### src/rtl/pool_wr_packer.sv
// Pooling write packer: packs 8-bit pooled results into 32-byte
// lines and writes each line to the result buffer.
// Ports: sw_* job setup, res_* result stream, mem_* line write,
// busy/done status.
module pool_wr_packer #(
  parameter int ADDR_WIDTH        = 19,
  parameter int WORD_WIDTH        = 8,
  parameter int NUM_WORDS_IN_LINE = 32,
  parameter int CNT_WIDTH         = 16
) (
  input  logic                  clk,
  input  logic                  rst_n,
  input  logic                  sw_go,
  input  logic [ADDR_WIDTH-1:0] sw_addr_z,
  input  logic [CNT_WIDTH-1:0]  sw_res_num,
  input  logic                  res_valid,
  input  logic [WORD_WIDTH-1:0] res_data,
  output logic                  res_ready,
  output logic                  mem_req,
  output logic [ADDR_WIDTH-1:0] mem_start_addr,
  output logic [NUM_WORDS_IN_LINE-1:0][WORD_WIDTH-1:0] mem_data,
  output logic [$clog2(NUM_WORDS_IN_LINE)-1:0] mem_last_valid,
  input  logic                  mem_ack,
  output logic                  busy,
  output logic                  done
);

  localparam int IDX_W = $clog2(NUM_WORDS_IN_LINE);

  typedef enum logic [1:0] {
    S_IDLE,
    S_FILL,
    S_WRITE,
    S_DONE
  } state_t;

  state_t                r_state;
  logic [ADDR_WIDTH-1:0] r_line_addr;
  logic [CNT_WIDTH-1:0]  r_rem;
  logic [IDX_W-1:0]      r_idx;
  logic [IDX_W-1:0]      r_last;
  logic [NUM_WORDS_IN_LINE-1:0][WORD_WIDTH-1:0] r_buf;
  logic                  r_ready;
  logic                  r_req;
  logic                  r_busy;
  logic                  r_done;

  logic w_acc;
  logic w_line_full;
  logic w_last_res;

  assign w_acc       = res_valid & r_ready;
  assign w_line_full = (r_idx == IDX_W'(NUM_WORDS_IN_LINE - 1));
  assign w_last_res  = (r_rem == CNT_WIDTH'(1));

  always_ff @(posedge clk or negedge rst_n) begin
    if (!rst_n) begin
      r_state     <= S_IDLE;
      r_line_addr <= '0;
      r_rem       <= '0;
      r_idx       <= '0;
      r_last      <= '0;
      r_buf       <= '0;
      r_ready     <= 1'b0;
      r_req       <= 1'b0;
      r_busy      <= 1'b0;
      r_done      <= 1'b0;
    end else begin
      case (r_state)
        S_IDLE: begin
          if (sw_go) begin
            r_line_addr <= sw_addr_z;
            r_rem       <= sw_res_num;
            r_idx       <= '0;
            r_buf       <= '0;
            if (sw_res_num == '0) begin
              r_state <= S_DONE;
              r_done  <= 1'b1;
            end else begin
              r_state <= S_FILL;
              r_ready <= 1'b1;
              r_busy  <= 1'b1;
            end
          end
        end
        S_FILL: begin
          if (w_acc) begin
            r_buf[r_idx] <= res_data;
            // wraps to 0 on a full line, ready for the next one
            r_idx <= r_idx + IDX_W'(1);
            if (r_rem != '0) begin
              r_rem <= r_rem - CNT_WIDTH'(1);
            end
            if (w_line_full || w_last_res) begin
              r_state <= S_WRITE;
              r_ready <= 1'b0;
              r_req   <= 1'b1;
              r_last  <= r_idx;
            end
          end
        end
        S_WRITE: begin
          if (mem_ack) begin
            r_req       <= 1'b0;
            r_line_addr <= r_line_addr +
                           ADDR_WIDTH'(NUM_WORDS_IN_LINE);
            r_idx       <= '0;
            r_buf       <= '0;
            if (r_rem == '0) begin
              r_state <= S_DONE;
              r_busy  <= 1'b0;
              r_done  <= 1'b1;
            end else begin
              r_state <= S_FILL;
              r_ready <= 1'b1;
            end
          end
        end
        S_DONE: begin
          // a held-high go must not relaunch the job
          if (!sw_go) begin
            r_state <= S_IDLE;
            r_done  <= 1'b0;
          end
        end
        default: begin
          r_state <= S_IDLE;
          r_ready <= 1'b0;
          r_req   <= 1'b0;
          r_busy  <= 1'b0;
          r_done  <= 1'b0;
        end
      endcase
    end
  end

  assign res_ready      = r_ready;
  assign mem_req        = r_req;
  assign mem_start_addr = r_line_addr;
  assign mem_data       = r_buf;
  assign mem_last_valid = r_last;
  assign busy           = r_busy;
  assign done           = r_done;

endmodule

### config.mk
export PLATFORM = ihp-sg13g2
export DESIGN_NAME = pool_wr_packer
export DESIGN_NICKNAME = d
export VERILOG_FILES = /design/src/rtl/pool_wr_packer.sv
export SDC_FILE = /design/constraint.sdc
export NUM_CORES = 1
export LEC_CHECK = 0
export BUFFER_PORTS_ARGS = -buffer_cell sg13g2_buf_2
export CAP_MARGIN = 10
export CORE_MARGIN = 20
export CORE_UTILIZATION = 30
export CTS_BUF_LIST = sg13g2_buf_2 sg13g2_buf_4 sg13g2_buf_8
export CTS_CLUSTER_SIZE = 5
export DETAILED_ROUTE_END_ITERATION = 7
export PLACE_DENSITY = 0.56
export REMOVE_ABC_BUFFERS = 1
export SYNTH_ARGS = -nofsm -noshare
export SYNTH_HDL_FRONTEND = slang
export SYNTH_SLANG_ARGS = --single-unit
### constraint.sdc
create_clock -name clk -period 1.6 [get_ports clk]
set_input_delay 0.24 -clock clk [delete_from_list [all_inputs] [get_ports clk]]
set_output_delay 0.24 -clock clk [all_outputs]
set_load 0.005 [all_outputs]
# --- Word level (Yosys, flattened, before mapping) ---
# Cells that the tools add are included.
totals:
  register_bits: 307
  latchBits: 0
  ram_bits: 0
  rom_bits: 0
  in_bits: 48
  memories: 0
classes:
  add_sub_neg: 3
  mul: 0
  div_mod_pow: 0
  n_lt_le_gt_ge: 2
  n_eq_ne: 15
  shift: 0
  muxes: 46
  bitwise: 1
  n_reduce_logical: 20
op_table:
  columns: ["operator", "count"]
  rows:
  - ["2-to-1 mux 256 bit", 3]
  - ["one-hot mux 256 bit (3 select lines)", 1]
  - ["bitwise mux 256 bit", 1]
  - ["2-to-1 mux 16 bit", 3]
  - ["demux 8 bit (select 5 bit)", 1]
  - ["2-to-1 mux 19 bit", 2]
  - ["one-hot mux 19 bit (2 select lines)", 1]
  - ["zero test 16 bit", 2]
  - ["one-hot mux 16 bit (2 select lines)", 1]
  - ["!= test 2 bit (second input constant)", 10]
  - ["adder 19 x 6 -> 19 bit (second input constant)", 1]
  - ["== test 16 x 1 -> 1 bit (second input constant)", 1]
  - ["2-to-1 mux 1 bit", 16]
  - ["nonzero test 16 bit", 1]
  - ["subtractor 16 x 1 -> 16 bit (second input constant)", 1]
  - ["2-to-1 mux 5 bit", 3]
  - ["one-hot mux 5 bit (3 select lines)", 1]
  - ["2-to-1 mux 2 bit", 7]
  - ["AND reduction 4 bit", 3]
  - ["AND reduction 5 bit", 2]
  - ["2-to-1 mux 8 bit", 1]
  - ["one-hot mux 2 bit (4 select lines)", 1]
  - ["AND reduction 7 bit", 1]
  - ["less-than comparator 5 x 6 -> 1 bit (second input constant)", 1]
  - ["other kinds (15)", 22]

# --- Longest topological paths before layout ---
# Gate-level depths: netlist of run 1.
depth:
  ltp_word: 7
  depth_mapped: 9

# --- Least setup slack after synthesis of run 1 ---
# No wires, ideal clock.
synth_timing:
  path_kind: "in2reg"
  from: "input port sw_go"
  to: "register r_buf (netlist bit mem_data[63])"
  setup_time_ns: 0.122
  arrival_ns: 1.163
  required_ns: 1.478
  path_slack_ns: 0.315
  stages: 8
  cell_sequence: "buf_2 nand2b_1 a21o_1 buf_1 a21o_1 buf_2 nor2_2 mux2_1"
synth_via:
  elab_chain_cells: 2
synth_rtl:
  columns: ["item", "line_no", "rtl"]
  rows:
  - ["start, declared", "13", "input logic sw_go,"]
  - ["!= test 2 bit (no source line)", null, null]
  - ["AND reduction 4 bit (no source line)", null, null]
  - ["end signal, assigned by index", "88", "r_buf[r_idx] <= res_data;"]
  - ["end, declared", "42", "logic [NUM_WORDS_IN_LINE-1:0][WORD_WIDTH-1:0] r_buf;"]
# No other way between the ends.
# A chain may end at the register's enable or synchronous reset.

# --- Worst setup path after layout of run 1 ---
layout_timing:
  from: "register r_rem[12]"
  to: "register r_last[1], in the netlist mem_last_valid[1]"
layout_via:
  elab_chain_cells: 3
layout_rtl:
  columns: ["item", "line_no", "rtl"]
  rows:
  - ["start, declared", "39", "logic [CNT_WIDTH-1:0] r_rem;"]
  - ["start signal, assigned", "73", "r_rem <= sw_res_num;"]
  - ["start signal, assigned", "92", "r_rem <= r_rem - CNT_WIDTH'(1);"]
  - ["== test 16 x 1 -> 1 bit", "54", "assign w_last_res = (r_rem == CNT_WIDTH'(1));"]
  - ["logical OR 1 bit", "94", "if (w_line_full || w_last_res) begin"]
  - ["AND reduction 3 bit (no source line)", null, null]
  - ["end signal, assigned", "98", "r_last <= r_idx;"]
  - ["end, declared", "41", "logic [IDX_W-1:0] r_last;"]
# No other way between the ends.

==> flow_summary.yaml, run 1 <==
routing:
  wl_per_cell_um: 39.0
  drt_iter0_drc: 370
  viasPerCell: 6.11
  vias: 11200
  drt_first_pass_iters: 4
  ant_nets: 0
  drc_errors: 0
  wl_um: 71400
setup_path:
  cp_slowest_cell: "nor4_2"
  r2r_cells: 5
  crit_path_end_kind: "register"
  r2r_slack_ns: 0.10
  critPathRequiredTime_ns: 1.82
  crit_fanout: 7
  worstSetupStartpointType: "register"
  path_class: "register to register"
  cp_cell_sequence: "nor4_2 > nand4_1 > o21ai_1 > nand2_2 > mux2_1"
  regToRegStartpoint: "r_rem[12]$_DFFE_PN0P_"
  arrival_ns: 1.72
  r2r_end: "mem_last_valid[1]$_DFFE_PN0P_"
  critPathTopFamily: "simple AND/OR/NAND/NOR gates"
  path_buf_inv: 0
  slowest_delay_ns: 0.29
logic_synthesis:
  synth.top_cells.by_count: "dfrbpq_1, and2_1, mux2_1"
  yosys.area.top_type: "dfrbpq_1"
  ys.flop_type: "dfrbpq_1"
  synth_top_area_share: 0.574
  syn-cell-area_um2: 26200
  ys_seq_elements: 307
  synth.distinct_cells: 33
  netlist_instances: 1307
  synth_area_leaders: "dfrbpq_1, mux2_1, and2_1"
  syn_avg_cell_area_um2: 20.1
  ys.warnings.count: 1
  seq_area_frac_synth: 0.574
  synth.most_common_cell: "dfrbpq_1"
grt:
  antenna_found_initial: 1
  overflow: 0
  grt_pass1_wl_um: 101000
  grt_pass1_vias: 12200
  grt_max_degree: 17
  grtUsageTotal: 0.0811
floorplanning:
  tap_cells: 0
  dieArea_um2: 113000
  fp.dieH_um: 336
  start_util: 0.305
  fp.coreArea_um2: 85900
  ios: 332
  die_w_um: 336
  rows: 77
job:
  drv_cap: 0
min_path:
  hold_path_end: "mem_data[122]$_DFFE_PN0P_"
  min_path_type: "input port to register"
  whs_path_depth: 3
  hold_start: "res_data[2]"
sta:
  setup_viol_count_final: 0
  max_freq_mhz: 669
  maxSlewHeadroom: 0.832
  finalClockSkew_ns: 0.0120
  worstMarginPinSlew_ns: 0.421
  hold_viol: 0
  drv_fanout: 1
  slew_violations: 0
  finalCriticalPeriod_ns: 1.50
  holdWs_ns: 0.0709
  setup_ws_ns: 0.105
  tns_ns: 0
  rsz0062_at_grt: "false"
  fin_crit_sh: 0.934
cells_and_area:
  n_antenna_cell: 0
  n_fill_cell: 5403
  drive_above_1_share: 0.278
  nets: 1876
  final_core_util: 0.375
  area_growth_pct: 23.0
  multiInputGateArea_um2: 10200
  fin_area_um2: 32200
  fin_cells: 1829
  seq_area_um2: 15000
pwr:
  ir_drop_mv: 14.0
  p_int_mw: 19.2
  p_seq_frac: 0.561
  power_density_nw_per_um2: 770
  switching_share: 0.226
  p_comb_frac: 0.194
  power_frac_clock: 0.245
  p_leak_nw: 3550
  p_sw_mw: 5.60
  p_total_mw: 24.8
placed_design:
  post_dp_cell_area_um2: 30300
  dp_hpwl_um: 55300
  port-buffer-count: 331
  gp_congestion: 0.557
  dp_cells: 1747
  place_ws_ns: 0.0547
clocking:
  cts.reportedPaths.clkPinSlew_ns: 0.03
  holdBufCountCts: 0
  post-cts-setup-buffers: 0
  h-tree-depth: 4
  clock_path_buffers: 3
  clk_latency_ns: 0.35
  numCtsBuffers: 79
  cts_root_buffer: "buf_8"
  cts_tree: "built"
  post_cts_resized: 0
  cts.sinks: 307
run_status:
  status: "finished, violations left"
  violations: "fanout limit"
how the worst max path moves through the flow:
stage	start	endpoint	cells past startpoint
floorplan	r_state[1]$_DFFE_PN0P_	mem_data[250]$_DFFE_PN0P_	4
global placement	sw_go	mem_data[42]$_DFFE_PN0P_	8
detailed placement	sw_go	mem_data[45]$_DFFE_PN0P_	8
CTS	res_ready$_DFFE_PN0P_	mem_data[241]$_DFFE_PN0P_	7
global route	r_state[1]$_DFFE_PN0P_	mem_data[124]$_DFFE_PN0P_	7
finish	r_rem[12]$_DFFE_PN0P_	mem_last_valid[1]$_DFFE_PN0P_	5
registers in the layout, summed over array words and instances (netlist names):
name	cells
busy	1
done	1
mem_data	256
mem_last_valid	5
mem_req	1
mem_start_addr	19
r_idx	5
r_rem	16
r_state	2
res_ready	1
final cells by class:
cell class | instances | share of cell area
clock buffer | 82 | 0.0600
multi-input combinational | 873 | 0.316
inverter | 16 | 0.00270
sequential | 307 | 0.467
timing repair buffer | 551 | 0.155
worst min-delay path, cell delays in order:
cell and delay [ns]:
buf_2 0.06, nand2_1 0.03, o21ai_1 0.04
kinds of logic (layout without fill, tap and decap cells):
kind of cell / after synthesis / after routing / synth area share
XOR/XNOR: 1 / 1 / 0.000554
AND/OR/NAND/NOR: 498 / 498 / 0.172
buffers and inverters: 127 / 649 / 0.0379
AO/OA/AOI/OAI: 133 / 133 / 0.0493
flip-flops: 307 / 307 / 0.574
multiplexers: 241 / 241 / 0.167
placed cells by master, fill, tap and decap left out, types with 9 or more instances in the layout:
cell type,netlist,final
buf_2,21,363
dfrbpq_1,307,307
and2_1,241,241
mux2_1,240,240
buf_1,84,166
buf_8,2,97
o21ai_1,81,81
nor2_1,59,58
nand2_1,56,56
nor2_2,31,32
nand3_1,31,31
a21oi_1,23,23
a22oi_1,17,17
inv_1,16,16
nand2b_1,14,14
or2_1,13,13
nor4_1,13,13
nand4_1,9,9
nor3_1,9,9
per-layer routing:
layer | part of all wire | track usage | wire [um] | up-vias
Metal1 | - | - | - | 5737
Metal2 | 0.48 | 0.178 | 34500 | 5298
Metal3 | 0.50 | 0.148 | 35800 | 144
Metal4 | 0.014 | 0.00110 | 1020 | 4
Metal5 | 0.00014 | 0 | 10 | -
power groups by stage:
stage / Sequential (mW) / Combinational, mW / Clock (mW)
CTS: 13.9 / 4.91 / 6.14
floorplan: 13.7 / 2.30 / 0
global placement: 14.0 / 4.81 / 0
detailed placement: 14.0 / 4.89 / 0
finish: 13.9 / 4.82 / 6.07
global route: 14.1 / 5.31 / 6.48
No activity file was read; power rests on OpenSTA's default activity.
==> run 2, diff against run 1 <==
CTS_BUF_LIST = sg13g2_buf_4   (was sg13g2_buf_2 sg13g2_buf_4 sg13g2_buf_8)
==> flow_summary.yaml, run 2 (synthesis gave the netlist of run 1 again) <==
run_status:
  status: "finished, violations left"
  violations: "fanout limit"
job:
  drv_cap: 0
sta:
  setup_viol_count_final: 0
  tns_ns: 0
  slew_violations: 0
  maxSlewHeadroom: 0.820
  finalClockSkew_ns: 0.0187
  hold_viol: 0
  rsz0062_at_grt: "false"
  fin_crit_sh: 0.975
  max_freq_mhz: 641
  worstMarginPinSlew_ns: 0.452
  drv_fanout: 1
  finalCriticalPeriod_ns: 1.56
  setup_ws_ns: 0.0404
routing:
  drt_iter0_drc: 376
  wl_um: 71400
  drc_errors: 0
  drt_first_pass_iters: 4
  vias: 11400
  viasPerCell: 6.07
  wl_per_cell_um: 38.1
  ant_nets: 0
clocking:
  cts.sinks: 307
  cts_root_buffer: "buf_4"
  cts_tree: "built"
  h-tree-depth: 4
  clock_path_buffers: 3
  clk_latency_ns: 0.47
  numCtsBuffers: 81
  cts.reportedPaths.clkPinSlew_ns: 0.04
floorplanning:
  fp.dieH_um: 336
  start_util: 0.305
  tap_cells: 0
  dieArea_um2: 113000
  rows: 77
  fp.coreArea_um2: 85900
  ios: 332
  die_w_um: 336
cells_and_area:
  fin_area_um2: 32100
  nets: 1912
  fin_cells: 1874
  largest_reg_flops: 256
  final_cell_mix: "buf_2, dfrbpq_1, and2_1"
  drive_above_1_share: 0.272
  n_fill_cell: 5425
  final_common_cell: "buf_2"
  area_growth_pct: 22.5
  n_antenna_cell: 0
setup_path:
  arrival_ns: 1.90
  crit_path_end_kind: "register"
  crit_fanout: 2
  slowest_delay_ns: 0.39
  critPathRequiredTime_ns: 1.94
  path_class: "input port to register"
  worstSetupStartpointType: "input port"
  cp_cell_sequence: "dlygate4sd3_1 > buf_2 > nor4_1 > buf_1 > nand4_1 > nor3_1 > o21ai_1 > o21ai_1 > dlygate4sd3_1"
  cp_slowest_cell: "dlygate4sd3_1"
grt:
  grt_max_degree: 17
  grt_pass1_vias: 12400
  overflow: 0
  grtUsagemetal2: 0.181
  grt_pass1_wl_um: 102000
  grt_busiest_layer: "Metal2"
  use_metal4: 0.00140
  grtUsageTotal: 0.0812
  antenna_found_initial: 1
  use_metal3: 0.146
pwr:
  power_density_nw_per_um2: 705
  ir_drop_mv: 19.8
  p_leak_nw: 3540
placed_design:
  dp_hpwl_um: 55300
  gp_congestion: 0.557
  post_dp_cell_area_um2: 30300
  place_ws_ns: 0.0547
  dp_cells: 1747
  port-buffer-count: 331
min_path:
  min_path_type: "input port to register"
[run 2: changes by cell type in the layout (fill, tap and decap cells not counted), sizes merged]
cell,delta
dlygate4sd3,+33
inv,+12
[run 2: area by class of cell]
| cell class | count | area [um2] | share of cell area |
|---|---|---|---|
| inverters | 16 | 87.1 | 0.00271 |
| flip-flops and latches | 307 | 15000 | 0.469 |
| repair buffers | 585 | 5530 | 0.172 |
| clock buffers | 81 | 1180 | 0.0366 |
| multi-input cells | 873 | 10200 | 0.318 |
| clock inverters | 12 | 67.1 | 0.00209 |
[run 2: critical path: cells and delay by family]
| family | cells | cell delay (ns) |
|---|---|---|
| and+or+nand+nor | 3 | 0.54 |
| AOI/OAI and AO/OA | 2 | 0.14 |
| buffers and inverters | 4 | 0.99 |
[run 2: timing repair]
item / in CTS / in global routing
setup endpoints to repair: 0 / 20
gates resized for setup: 0 / 4
setup buffers: 0 / 1
hold buffers: 32 / 1
hold endpoints to repair: 37 / 1
[run 2: worst paths after layout]
check / slack (ns) / cells after the start / end / startpoint
max: 0.04 / 9 / done$_DFFE_PN0P_ / sw_res_num[3]
min: 0.06 / 4 / r_rem[9]$_DFFE_PN0P_ / sw_res_num[9]
max reg2reg: 0.05 / 5 / done$_DFFE_PN0P_ / r_rem[4]$_DFFE_PN0P_
min reg2reg: 0.30 / 2 / mem_data[122]$_DFFE_PN0P_ / mem_data[122]$_DFFE_PN0P_
max in group asynchronous: 0.82 / 5 / mem_data[85]$_DFFE_PN0P_ / rst_n
min in group asynchronous: 0.22 / 2 / mem_data[137]$_DFFE_PN0P_ / rst_n
[run 2: report_power, final]
group / internal, mW / switching, mW
combinational: 2.53 / 2.35
sequential: 12.9 / 0.960
clock: 1.88 / 1.97
[run 2: routing by layer]
layer	part of all wire	routed length [um]
Metal2	0.49	34800
Metal3	0.50	35500
Metal4	0.016	1110
Metal5	0	0
[run 2: through the flow]
stage,hold slack (ns),utilization,power (mW)
detailed placement,0.286,0.353,18.9
global route,0.00641,0.374,23.7
global placement,0.285,0.352,18.8
finish,0.0573,0.374,22.6
floorplan,0.270,-,16.0
CTS,0.00656,0.373,22.7
==> run 3, diff against run 2 <==
RECOVER_POWER = 25   (was default)
clock period = 1.55 ns   (was 1.6 ns; I/O delays follow)
==> flow_summary.yaml, run 3 (synthesis gave the netlist of run 1 again) <==
pwr:
  p_sw_mw: 5.47
  power_frac_clock: 0.185
  p_int_mw: 18.3
  p_leak_nw: 3530
  power_density_nw_per_um2: 735
  switching_share: 0.230
  p_comb_frac: 0.210
  p_seq_frac: 0.605
  p_total_mw: 23.8
  ir_drop_mv: 6.96
cells_and_area:
  final_cell_mix: "buf_2, dfrbpq_1, and2_1"
  drive_above_1_share: 0.280
  n_fill_cell: 5386
  seq_area_um2: 15000
  final_core_util: 0.376
  n_antenna_cell: 0
  area_growth_pct: 23.4
  largest_reg_flops: 256
  final_common_cell: "buf_2"
  multiInputGateArea_um2: 10200
  nets: 1915
  fin_area_um2: 32300
routing:
  dr_wl_metal3_um: 34700
  drt_iter0_drc: 445
  drt_first_pass_iters: 4
  wl_per_cell_um: 37.2
  viasPerCell: 5.97
  vias: 11300
  wl_um: 70500
  wl_metal2_um: 35300
  ant_nets: 0
  dr_wl_metal4_um: 492
  drc_errors: 0
placed_design:
  port-buffer-count: 331
  post_dp_cell_area_um2: 30300
  gp_congestion: 0.556
  dp_hpwl_um: 54900
  place_ws_ns: -0.0159
grt:
  antenna_found_initial: 0
  grt_pass1_wl_um: 100000
  grt_max_degree: 17
  grtUsageTotal: 0.0800
  overflow: 0
  grt_pass1_vias: 12300
sta:
  hold_viol: 0
  drv_fanout: 1
  finalClockSkew_ns: 0.0264
  max_freq_mhz: 651
  setup_viol_count_final: 0
  rsz0062_at_grt: "true"
  worstMarginPinSlew_ns: 0.344
  setup_ws_ns: 0.0144
  fin_crit_sh: 0.991
  slew_violations: 0
  maxSlewHeadroom: 0.863
  finalCriticalPeriod_ns: 1.54
clocking:
  cts_tree: "built"
  numCtsBuffers: 82
  h-tree-depth: 4
  clock_path_buffers: 3
  cts.reportedPaths.clkPinSlew_ns: 0.04
  cts.sinks: 307
  clk_latency_ns: 0.46
  cts_root_buffer: "buf_4"
floorplanning:
  ios: 332
  dieArea_um2: 113000
  rows: 77
  fp.coreArea_um2: 85900
  start_util: 0.305
  die_w_um: 336
  fp.dieH_um: 336
  tap_cells: 0
min_path:
  whs_path_depth: 3
  min_path_type: "input port to register"
run_status:
  violations: "fanout limit"
  status: "finished, violations left"
setup_path:
  path_class: "register to register"
  critPathRequiredTime_ns: 1.88
  r2r_cells: 5
  worstSetupStartpointType: "register"
  arrival_ns: 1.87
  crit_path_end_kind: "register"
  crit_fanout: 7
job:
  drv_cap: 0
## run 3: cell count changes in the layout (fill, tap and decap cells not counted)
cell / previous run / this run
inv_4: 0 / 1
buf_4: 87 / 102
nor3_2: 1 / 2
buf_2: 363 / 368
buf_1: 167 / 166
dlygate4sd3_1: 33 / 34
inv_1: 27 / 29
nor3_1: 9 / 8
buf_8: 15 / 14
buf_16: 1 / 0
nor4_2: 3 / 4
nor4_1: 12 / 11
## run 3: final timing paths
kind	from	to	slack [ns]
worst max-delay path	r_rem[5]$_DFFE_PN0P_	done$_DFFE_PN0P_	0.01
worst min register to register	mem_data[126]$_DFFE_PN0P_	mem_data[126]$_DFFE_PN0P_	0.30
min in group asynchronous	rst_n	mem_data[41]$_DFFE_PN0P_	0.19
worst min-delay path	sw_res_num[12]	r_rem[12]$_DFFE_PN0P_	0.05
max in group asynchronous	rst_n	r_rem[11]$_DFFE_PN0P_	0.50
worst max register to register	r_rem[5]$_DFFE_PN0P_	done$_DFFE_PN0P_	0.01
## run 3: cell type report
type	count	share of cell area
clock buffers	97	0.0435
clock inverters	15	0.00275
inverters	16	0.00269
multi-input cells	873	0.316
flip-flops and latches	307	0.465
repair buffers	587	0.170
## run 3: power groups by stage
stage,Combinational (mW),Sequential [mW],Clock (mW)
global route,5.53,14.5,4.82
floorplan,2.37,14.2,0
finish,5.00,14.4,4.40
global placement,4.94,14.5,0
CTS,5.07,14.4,4.45
detailed placement,5.01,14.5,0
## run 3: per-stage QoR
step                std cells  hold slack (ns)  setup TNS (ns)
floorplan                1196            0.270         -406.34
global placement         1747            0.282               0
detailed placement       1748            0.285         -0.0301
CTS                      1886         0.000634               0
global route             1895          0.00440          -0.107
finish                   1895           0.0510               0
## run 3: metal layers
metal   global-route usage  part of all wire
Metal2               0.181              0.50
Metal3               0.143              0.49
Metal4           0.0000756            0.0070
Metal5                   0                 0
## run 3: repair_timing
action,in CTS,in global routing
gates resized for setup,0,11
setup buffers,0,1
hold buffers,26,8
setup endpoints to repair,0,146
endpoints found under the hold margin,25,12
## run 3: critical path, cell delays in order, from the launching register on
cell	delay, ns
dfrbpq_1	0.24
nor4_1	0.29
and4_2	0.32
a21oi_1	0.09
o21ai_1	0.09
dlygate4sd3_1	0.38
